## config.mk

```make
export PLATFORM = asap7
export DESIGN_NAME = clock_display_scan
export DESIGN_NICKNAME = d
export VERILOG_FILES = /design/src/rtl/clock_disp_pkg.sv /design/src/rtl/bcd_to_seg7.sv /design/src/rtl/clock_display_scan.sv
export SDC_FILE = /design/constraint.sdc
export NUM_CORES = 1
export LEC_CHECK = 0
export ABC_AREA = 1
export BUFFER_PORTS_ARGS = -buffer_cell BUFx4_ASAP7_75t_R
export CAP_MARGIN = 40
export CORE_MARGIN = 1
export CORE_UTILIZATION = 44
export CORNER = BC
export DETAILED_ROUTE_END_ITERATION = 10
export GPL_TIMING_DRIVEN = 0
export PLACE_DENSITY = 0.69
export SYNTH_ARGS = -nofsm -noshare
export SYNTH_HDL_FRONTEND = slang
export SYNTH_HIERARCHICAL = 1
export SYNTH_MINIMUM_KEEP_SIZE = 0
export SYNTH_SLANG_ARGS = --single-unit
```

## constraint.sdc

```tcl
# times in ps, capacitances in fF
create_clock -name clk -period 330 [get_ports clk]
set_input_delay 49.5 -clock clk [delete_from_list [all_inputs] [get_ports clk]]
set_output_delay 49.5 -clock clk [all_outputs]
set_load 2 [all_outputs]
```

## src/rtl/clock_disp_pkg.sv

```systemverilog
// Shared constants and helpers for the six-digit clock display scanner.
// Segment patterns are active-high, bit order {g,f,e,d,c,b,a}.
package clock_disp_pkg;

  localparam int unsigned NUM_DIGITS = 6;
  localparam int unsigned IDX_W      = 3;
  localparam int unsigned SEG_W      = 7;
  localparam int unsigned BLANK_W    = 4;
  localparam int unsigned BCD_W      = 4;

  localparam logic [SEG_W-1:0] SEG_0    = 7'h3F;
  localparam logic [SEG_W-1:0] SEG_1    = 7'h06;
  localparam logic [SEG_W-1:0] SEG_2    = 7'h5B;
  localparam logic [SEG_W-1:0] SEG_3    = 7'h4F;
  localparam logic [SEG_W-1:0] SEG_4    = 7'h66;
  localparam logic [SEG_W-1:0] SEG_5    = 7'h6D;
  localparam logic [SEG_W-1:0] SEG_6    = 7'h7D;
  localparam logic [SEG_W-1:0] SEG_7    = 7'h07;
  localparam logic [SEG_W-1:0] SEG_8    = 7'h7F;
  localparam logic [SEG_W-1:0] SEG_9    = 7'h6F;
  localparam logic [SEG_W-1:0] SEG_DASH = 7'h40;
  localparam logic [SEG_W-1:0] SEG_OFF  = 7'h00;

  typedef enum logic [1:0] {
    GRP_SEC  = 2'd0,
    GRP_MIN  = 2'd1,
    GRP_HOUR = 2'd2
  } disp_group_e;

  // Digits pair up into groups: {0,1} sec/day, {2,3} min/month, {4,5} hour/year.
  function automatic disp_group_e digit_group(input logic [IDX_W-1:0] idx);
    disp_group_e grp;
    case (idx)
      3'd0, 3'd1: grp = GRP_SEC;
      3'd2, 3'd3: grp = GRP_MIN;
      default:    grp = GRP_HOUR;
    endcase
    return grp;
  endfunction

  function automatic logic [IDX_W-1:0] next_index(input logic [IDX_W-1:0] idx);
    logic [IDX_W-1:0] nxt;
    if (idx >= IDX_W'(NUM_DIGITS - 1)) nxt = '0;
    else                               nxt = idx + IDX_W'(1);
    return nxt;
  endfunction

endpackage

```

## src/rtl/bcd_to_seg7.sv

```systemverilog
// BCD nibble to active-high 7-segment pattern; non-decimal codes show a dash.
module bcd_to_seg7
  import clock_disp_pkg::*;
(
  input  logic [BCD_W-1:0] bcd_i,
  output logic [SEG_W-1:0] seg_c
);

  always_comb begin
    seg_c = SEG_DASH;
    case (bcd_i)
      4'd0:    seg_c = SEG_0;
      4'd1:    seg_c = SEG_1;
      4'd2:    seg_c = SEG_2;
      4'd3:    seg_c = SEG_3;
      4'd4:    seg_c = SEG_4;
      4'd5:    seg_c = SEG_5;
      4'd6:    seg_c = SEG_6;
      4'd7:    seg_c = SEG_7;
      4'd8:    seg_c = SEG_8;
      4'd9:    seg_c = SEG_9;
      default: seg_c = SEG_DASH;
    endcase
  end

endmodule

```

## src/rtl/clock_display_scan.sv

```systemverilog
// Six-digit multiplexed 7-segment scanner with anti-ghost blanking and group blink.
// Optional macro CLOCK_DISPLAY_DP_EN lights decimal-point separators on digits 2 and 4.
module clock_display_scan
  import clock_disp_pkg::*;
#(
  parameter int unsigned BLANK_CYCLES   = 2,
  parameter bit          SEG_ACTIVE_LOW = 1'b1
) (
  input  logic       clk,
  input  logic       rst,
  input  logic       scan_tick,
  input  logic       blink_tick,
  input  logic       blink_sec_day,
  input  logic       blink_min_month,
  input  logic       blink_hour_year,
  input  logic [7:0] sec_day_bcd,
  input  logic [7:0] min_month_bcd,
  input  logic [7:0] hour_year_bcd,
  output logic [5:0] an,
  output logic [6:0] seg,
  output logic       dp
);

  localparam logic [BLANK_W-1:0]    BLANK_INIT = BLANK_W'(BLANK_CYCLES);
  localparam logic [NUM_DIGITS-1:0] AN_OFF     = '1;
  localparam logic [SEG_W-1:0]      SEG_IDLE   = SEG_ACTIVE_LOW ? ~SEG_OFF : SEG_OFF;
  localparam logic                  DP_IDLE    = SEG_ACTIVE_LOW;

  logic [IDX_W-1:0]      idx_q, idx_d;
  logic [BLANK_W-1:0]    blank_q, blank_d;
  logic                  phase_q, phase_d;
  logic [NUM_DIGITS-1:0] an_q, an_d;
  logic [SEG_W-1:0]      seg_q, seg_d;

  logic [BCD_W-1:0]      nibble_c;
  logic [SEG_W-1:0]      dec_c;
  logic [SEG_W-1:0]      pat_c;
  logic                  grp_blink_c;
  logic                  blanking_c;

  assign blanking_c = (blank_q != '0);

  // Scan index, blank window and blink phase; a scan tick always restarts blanking.
  always_comb begin
    idx_d   = idx_q;
    blank_d = blank_q;
    phase_d = phase_q;
    if (blink_tick) phase_d = ~phase_q;
    if (scan_tick) begin
      idx_d   = next_index(idx_q);
      blank_d = BLANK_INIT;
    end else if (blanking_c) begin
      blank_d = blank_q - BLANK_W'(1);
    end
  end

  // Pick the nibble for the current digit, live from the inputs.
  always_comb begin
    nibble_c = sec_day_bcd[3:0];
    case (idx_q)
      3'd0:    nibble_c = sec_day_bcd[3:0];
      3'd1:    nibble_c = sec_day_bcd[7:4];
      3'd2:    nibble_c = min_month_bcd[3:0];
      3'd3:    nibble_c = min_month_bcd[7:4];
      3'd4:    nibble_c = hour_year_bcd[3:0];
      3'd5:    nibble_c = hour_year_bcd[7:4];
      default: nibble_c = sec_day_bcd[3:0];
    endcase
  end

  always_comb begin
    grp_blink_c = 1'b0;
    case (digit_group(idx_q))
      GRP_SEC:  grp_blink_c = blink_sec_day;
      GRP_MIN:  grp_blink_c = blink_min_month;
      GRP_HOUR: grp_blink_c = blink_hour_year;
      default:  grp_blink_c = 1'b0;
    endcase
  end

  bcd_to_seg7 u_dec (
    .bcd_i (nibble_c),
    .seg_c (dec_c)
  );

  // Hidden blink phase blanks segments only; the anode stays enabled.
  always_comb begin
    an_d  = AN_OFF;
    seg_d = SEG_IDLE;
    pat_c = (grp_blink_c && !phase_q) ? SEG_OFF : dec_c;
    if (!blanking_c) begin
      an_d  = ~(NUM_DIGITS'(1) << idx_q);
      seg_d = SEG_ACTIVE_LOW ? ~pat_c : pat_c;
    end
  end

  always_ff @(posedge clk or negedge rst) begin
    if (!rst) begin
      idx_q   <= '0;
      blank_q <= BLANK_INIT;
      phase_q <= 1'b1;
      an_q    <= AN_OFF;
      seg_q   <= SEG_IDLE;
    end else begin
      idx_q   <= idx_d;
      blank_q <= blank_d;
      phase_q <= phase_d;
      an_q    <= an_d;
      seg_q   <= seg_d;
    end
  end

  assign an  = an_q;
  assign seg = seg_q;

`ifdef CLOCK_DISPLAY_DP_EN
  logic dp_q, dp_d;

  // Separators after minutes and hours follow the blink phase.
  always_comb begin
    dp_d = DP_IDLE;
    if (!blanking_c && phase_q && (idx_q == 3'd2 || idx_q == 3'd4)) dp_d = ~DP_IDLE;
  end

  always_ff @(posedge clk or negedge rst) begin
    if (!rst) dp_q <= DP_IDLE;
    else      dp_q <= dp_d;
  end

  assign dp = dp_q;
`else
  assign dp = DP_IDLE;
`endif

endmodule
```

# Yosys cells after proc, flatten, opt, wreduce, memory -nomap -nowiden

Memories as Yosys holds them, arrays and structs flattened.
Index checks and enable logic that the tools add are counted.

Flip-flop bits (word level): 21
ROM bits: 112
Memories kept: 1

Memory list:

| memory           | words | bits a word | read ports | clocked after memory_dff | wr ports | RTL line          | source |
|---|---|---|---|---|---|---|---|
| (name not given) | 16    | 7           | 1          | 0                        | 0        | bcd_to_seg7.sv:11 | `case (bcd_i)` |

Add/sub/neg operators: 2
$lt $le $gt $ge: 1
Equality and inequality tests: 7
Shifts and indexed selects: 1
Muxes and demuxes: 9
Bitwise gates (word level): 3
Reductions and logical operators: 8

Operator list:

| cell                                                 | number |
|---|---|
| one-hot mux 4 bit (5 select lines)                   | 1 |
| two-way mux 7 bit                                    | 2 |
| two-way mux 4 bit                                    | 2 |
| NOT 7 bit                                            | 1 |
| equality test 3 x 2 -> 1 bit (second input constant) | 2 |
| equality test 3 bit (second input constant)          | 2 |
| two-way mux 6 bit                                    | 1 |
| NOT 6 bit                                            | 1 |
| << shifter 1 x 3 -> 6 bit (first input constant)     | 1 |
| one-hot mux 2 bit (2 select lines)                   | 1 |
| nonzero test 4 bit                                   | 1 |
| OR reduction 2 bit                                   | 2 |
| subtractor 4 x 1 -> 4 bit (second input constant)    | 1 |
| adder 3 x 1 -> 3 bit (second input constant)         | 1 |
| equality test 3 x 1 -> 1 bit (second input constant) | 1 |
| >= comparator 3 bit (second input constant)          | 1 |
| zero test 3 bit                                      | 1 |
| two-way mux 3 bit                                    | 1 |
| one-hot mux 1 bit (3 select lines)                   | 1 |
| equality test 2 x 1 -> 1 bit (second input constant) | 1 |
| equality test 2 bit (second input constant)          | 1 |
| zero test 2 bit                                      | 1 |
| nonzero test 2 bit                                   | 1 |
| logical AND 1 bit                                    | 1 |
| other kinds (2)                                      | 2 |

# Depth between registers and ports, before layout

Depth after elaboration: 9
Gate-level depth with buffers: 14
Mapped depth without buffers: 12

# By module

The synthesis kept the hierarchy.

Modules (own cells, without submodules):

| module             | instances | cells each | area an instance (um2) | sequential area each (um2) |
|---|---|---|---|---|
| clock_display_scan | 1         | 157        | 20.733                 | 7.961 |
| bcd_to_seg7        | 1         | 24         | 2.887                  | 0.000 |

# Worst setup path after synthesis

Ideal clock, no wire load.

Path type: register to register
Start point: reg idx_q[0]
End point: reg seg_q[0], in the netlist seg[0]
Setup time: 15.3 ps
Data arrival time: 206.7 ps
Slack: 108.0 ps
Stages on the path, launching flop included: 13
Path buffers: 2
Clock period less this slack: 222.0 ps
Cells stage by stage: DFFASRHQNx1 > BUFx6f > NAND2x2 > NOR2x1 > NAND2x1 > NAND2x1 > NOR2x1 > NAND2x1 > BUFx12f > OA21x2 > XOR2x1 > AND3x1 > NAND2x1

Elaborated cells on any way between the ends: 19
Classes of those cells: eq/ne: 7; mux: 5; bitwise: 1; reduce/logical: 5; memory: 1

RTL lines:

| element                                           | RTL line                  | source |
|---|---|---|
| from (decl)                                       | clock_display_scan.sv:29  | `logic [IDX_W-1:0] idx_q, idx_d;` |
| from (signal assigned)                            | clock_display_scan.sv:105 | `idx_q <= idx_d;` |
| equality test 3 bit, or another cell as far along | clock_display_scan.sv:60  | `case (idx_q)` |
| one-hot mux 4 bit (5 select lines) (*)            | clock_display_scan.sv:60  |  |
| named net nibble_c[1]                             | clock_display_scan.sv:35  | `logic [BCD_W-1:0] nibble_c;` |
| memory (16 x 7 bit) (*)                           | --                        |  |
| named net dec_c[0]                                | clock_display_scan.sv:36  | `logic [SEG_W-1:0] dec_c;` |
| two-way mux 7 bit (*)                             | clock_display_scan.sv:90  | `pat_c = (grp_blink_c && !phase_q) ? SEG_OFF : dec_c;` |
| NOT 7 bit (*)                                     | clock_display_scan.sv:93  | `seg_d = SEG_ACTIVE_LOW ? ~pat_c : pat_c;` |
| two-way mux 7 bit (*)                             | clock_display_scan.sv:91  | `if (!blanking_c) begin` |
| named net seg_d[0]                                | clock_display_scan.sv:33  | `logic [SEG_W-1:0] seg_q, seg_d;` |
| to (signal assigned)                              | clock_display_scan.sv:109 | `seg_q <= seg_d;` |
| to (decl)                                         | clock_display_scan.sv:33  |  |

Mark *: on every way through the listed nets, which the timed path passes. The rest lies on a longest branch.
A chain may end at the register's enable or synchronous reset.

# Worst setup path in the final report

Ends and elaborated chain as after synthesis.

==> flow_summary.yaml <==
routing:
  postRouteWirelength_um: 383
  post_drt_via_cell_ratio: 5.066
  wire_per_inst_um: 1.272
  route.layer.m2.wl_um: 159
  drt_iter0_markers: 25
  number_of_search_and_repair_iterations_in_the_first_detailed_routing_pass: 2
  vias: 1525
  m4_length_um: 29
  drt_drc_violations_left: 0
  m3RoutedLength_um: 175
  route.antenna.remaining_nets: 0
timing:
  max_freq_ghz: 4.147
  timing.slew.headroom_pct: 82.89
  fin_skew_ps: 2.610
  period_utilization_pct: 73.08
  tns_ps: 0
  setup-violations-final: 0
  slew_viol_final: 0
  rsz0062_at_grt: "false"
  finalWorstPathRequiredPeriod_ps: 241.2
  worst_hold_slack_ps: 19.72
  final_hold_viol_count: 0
  timing_worst_slew_pin_value_ps: 54.74
power_and_ir_drop:
  switching_share_pct: 47.47
  static-leakage-power_uw: 0.01796
  power.sequential.fraction_pct: 19.8
  vdd_drop_max_mv: 5.058
  power.clock.fraction_pct: 6.3
  cell_internal_pwr_uw: 368.9
  combinationalPowerShare_pct: 73.9
  p_switching_uw: 333.4
  p_per_cell_area_mw_per_mm2: 22850
setup_path:
  cp.arrival_ps: 263
  critical_path.startpoint_type: "register"
  timing.reg2reg.setup_slack_ps: 89
  timing.critical_path.required_ps: 351
  crit_fanout: 10
  worstRegToRegCells: 12
  timing.critical_path.to_type: "register"
  setup.worst_path.class: "register to register"
final_layout:
  fraction_of_layout_instances_using_a_drive_strength_above_1_pct: 30.92
  layout-area-overhead-vs-synth_pct: 30.12
  finalNetCount: 281
  nFillCells: 289
  post_layout_nonfiller_instances: 301
  finish.utilization_pct: 60.06
  antenna_cells_inserted: 0
hold_path:
  hold_path.class: "input pin to asynchronous set/reset pin"
logic_synthesis:
  synth.avg_cell_area_sq_um: 0.1305
  mappedNetlistArea_sq_um: 23.62
  synth_top_area_share_pct: 33.70
  synth_top_cells_by_area: "DFFASRHQNx1 (34%), NAND2x1 (8.9%), NOR3x1 (8.8%)"
  yosysWarnings: 33
  synthArstFlopShare_pct: 100.0
  postSynth.topFlopCell: "DFFASRHQNx1"
  netlist_top_cells_count: "INVx1 (35), NAND2x1 (24), DFFASRHQNx1 (21), NOR2x1 (13), NOR3x1 (13)"
  synth_cell_type_count: 28
  ys_seq_area_share_pct: 33.70
  yosys.cell_count.top_type: "INVx1"
  cells_after_synth: 181
  largest_area_contributor_in_the_netlist: "DFFASRHQNx1"
  postSynthRegisterBits: 21
floorplan:
  placement_rows: 26
  pin_count: 45
  die_h_um: 9.326
  die_x_um: 9.326
  die_area_sq_um: 86.97
  design.core.area_sq_um: 51.18
  initial_utilization_pct: 46.15
run:
  maxCapViolCount: 0
global_route:
  vias_in_the_first_global_route: 1555
  grt_start_max_net_pins: 22
  grt_pass1_wl_um: 670
  grt.overflow.total: 0
  overall_routing_resource_usage_pct: 5.847
placement:
  detailed_place_hpwl_um: 330.1
  place_congestion: 0.5267
  placement.io_buffers: 43
  numPlacedInstances: 297
cts:
  cts.repair.resized: 0
  worst_skew_pair_later_pin_latency_ps: 34
  cts_inserted_buffers: 3
  clock_tree_from_tritoncts: "done"
  post-cts-setup-buffer-count: 0
  holdBufCountCts: 0
  path_clk_slew_ps: 25
  clk_path_buf_depth: 2
  cts_htree_levels: 1
  cts_num_sinks: 21
  ctsRootBufferMaster: "BUFx2"
run_status:
  result_of_the_run: "complete, no violations"
-- registers in the layout, summed over array words and instances (netlist names) --
| signal | count |
|---|---|
| an | 6 |
| idx_q | 3 |
| blank_q | 4 |
| seg | 7 |
| phase_q | 1 |
-- cell usage in the layout, fill, tap and decap left out, drive strengths merged --
master | netlist | final
AND2 | 2 | 2
AND3 | 12 | 12
AO21 | 2 | 2
AO221 | 1 | 1
AOI21 | 8 | 8
AOI211 | 1 | 1
BUF | 11 | 58
DFFASRHQN | 21 | 21
INV | 39 | 39
NAND2 | 26 | 26
NAND3 | 8 | 8
NOR2 | 16 | 16
NOR3 | 13 | 13
OA21 | 2 | 2
OAI21 | 6 | 6
OAI22 | 1 | 1
OR2 | 4 | 4
OR3 | 3 | 3
TIEHI | 1 | 22
XNOR2 | 2 | 2
XOR2 | 2 | 2
-- worst max-delay path: stages, from the launching register on --
cell and delay [ps]:
DFFASRHQNx1 46, BUFx6f 21, NAND2x2 17, NOR2x1 19, NAND2x1 13, NAND2x1 8
NOR2x1 10, NAND2x1 11, BUFx12f 16, OA21x2 21, XOR2x1 18, AND3x1 14
NAND2x1 9
-- power groups by stage --
stage / registers, uW / logic [uW] / clock network [uW]
4_1_cts: 139 / 524 / 44.9
5_1_grt: 140 / 543 / 47.2
3_3_place_gp: 142 / 521 / 0
2_1_floorplan: 141 / 449 / 0
3_5_place_dp: 142 / 523 / 0
6_report: 139 / 519 / 44.3
-- through the flow --
stage	total power [uW]	cell area (sq um)	worst slack, ps
3_3_place_gp	662.6	30.44	94.99
2_1_floorplan	590.4	24.54	108.0
5_1_grt	731.0	30.73	78.97
6_report	702.3	30.73	88.84
3_5_place_dp	665.2	30.44	93.95
4_1_cts	707.7	30.73	89.25
-- cell type report --
class / count / area (sq um) / area share (%)
Tap cell: 52 / 1.516 / 4.934
Tie cell: 22 / 0.9623 / 3.131
Inverter: 39 / 1.779 / 5.787
Buffer: 11 / 1.516 / 4.934
Timing Repair Buffer: 43 / 4.389 / 14.28
Multi-Input combinational cell: 109 / 12.32 / 40.09
Clock buffer: 4 / 0.2916 / 0.9488
Sequential cell: 21 / 7.961 / 25.90
-- worst paths after layout --
check / startpoint / endpoint
setup reg to reg: idx_q[0]$_DFFE_PN0P_ / seg[0]$_DFF_PN1_
hold reg to reg: blank_q[0]$_DFFE_PN0P_ / blank_q[0]$_DFFE_PN0P_
max in group asynchronous: rst / an[4]$_DFF_PN1_
min in group clk: blink_tick / phase_q$_DFFE_PN1P_
setup / recovery: idx_q[0]$_DFFE_PN0P_ / seg[0]$_DFF_PN1_
hold / removal: rst / blank_q[3]$_DFFE_PN0P_
-- cell families after synthesis --
kind of cell / count (synthesis) / synth area share [%]
AOI/OAI and AO/OA: 21 / 10.49
and+or+nand+nor: 84 / 38.83
xor gates and xnor gates: 4 / 2.840
DFF: 21 / 33.70
other: 1 / 0.1852
buffers and inverters: 50 / 13.95
-- layer usage --
metal / GRT usage, % / vias to the layer above / share of wire (%)
M3: 10.97 / 68 / 46
M7: 0 / - / 0
M2: 13.13 / 777 / 42
M6: 0 / 0 / 0
M5: 2.643 / 0 / 4.7
M4: 2.016 / 17 / 7.6
M1: - / 663 / -
No activity file was read; power rests on OpenSTA's default activity.
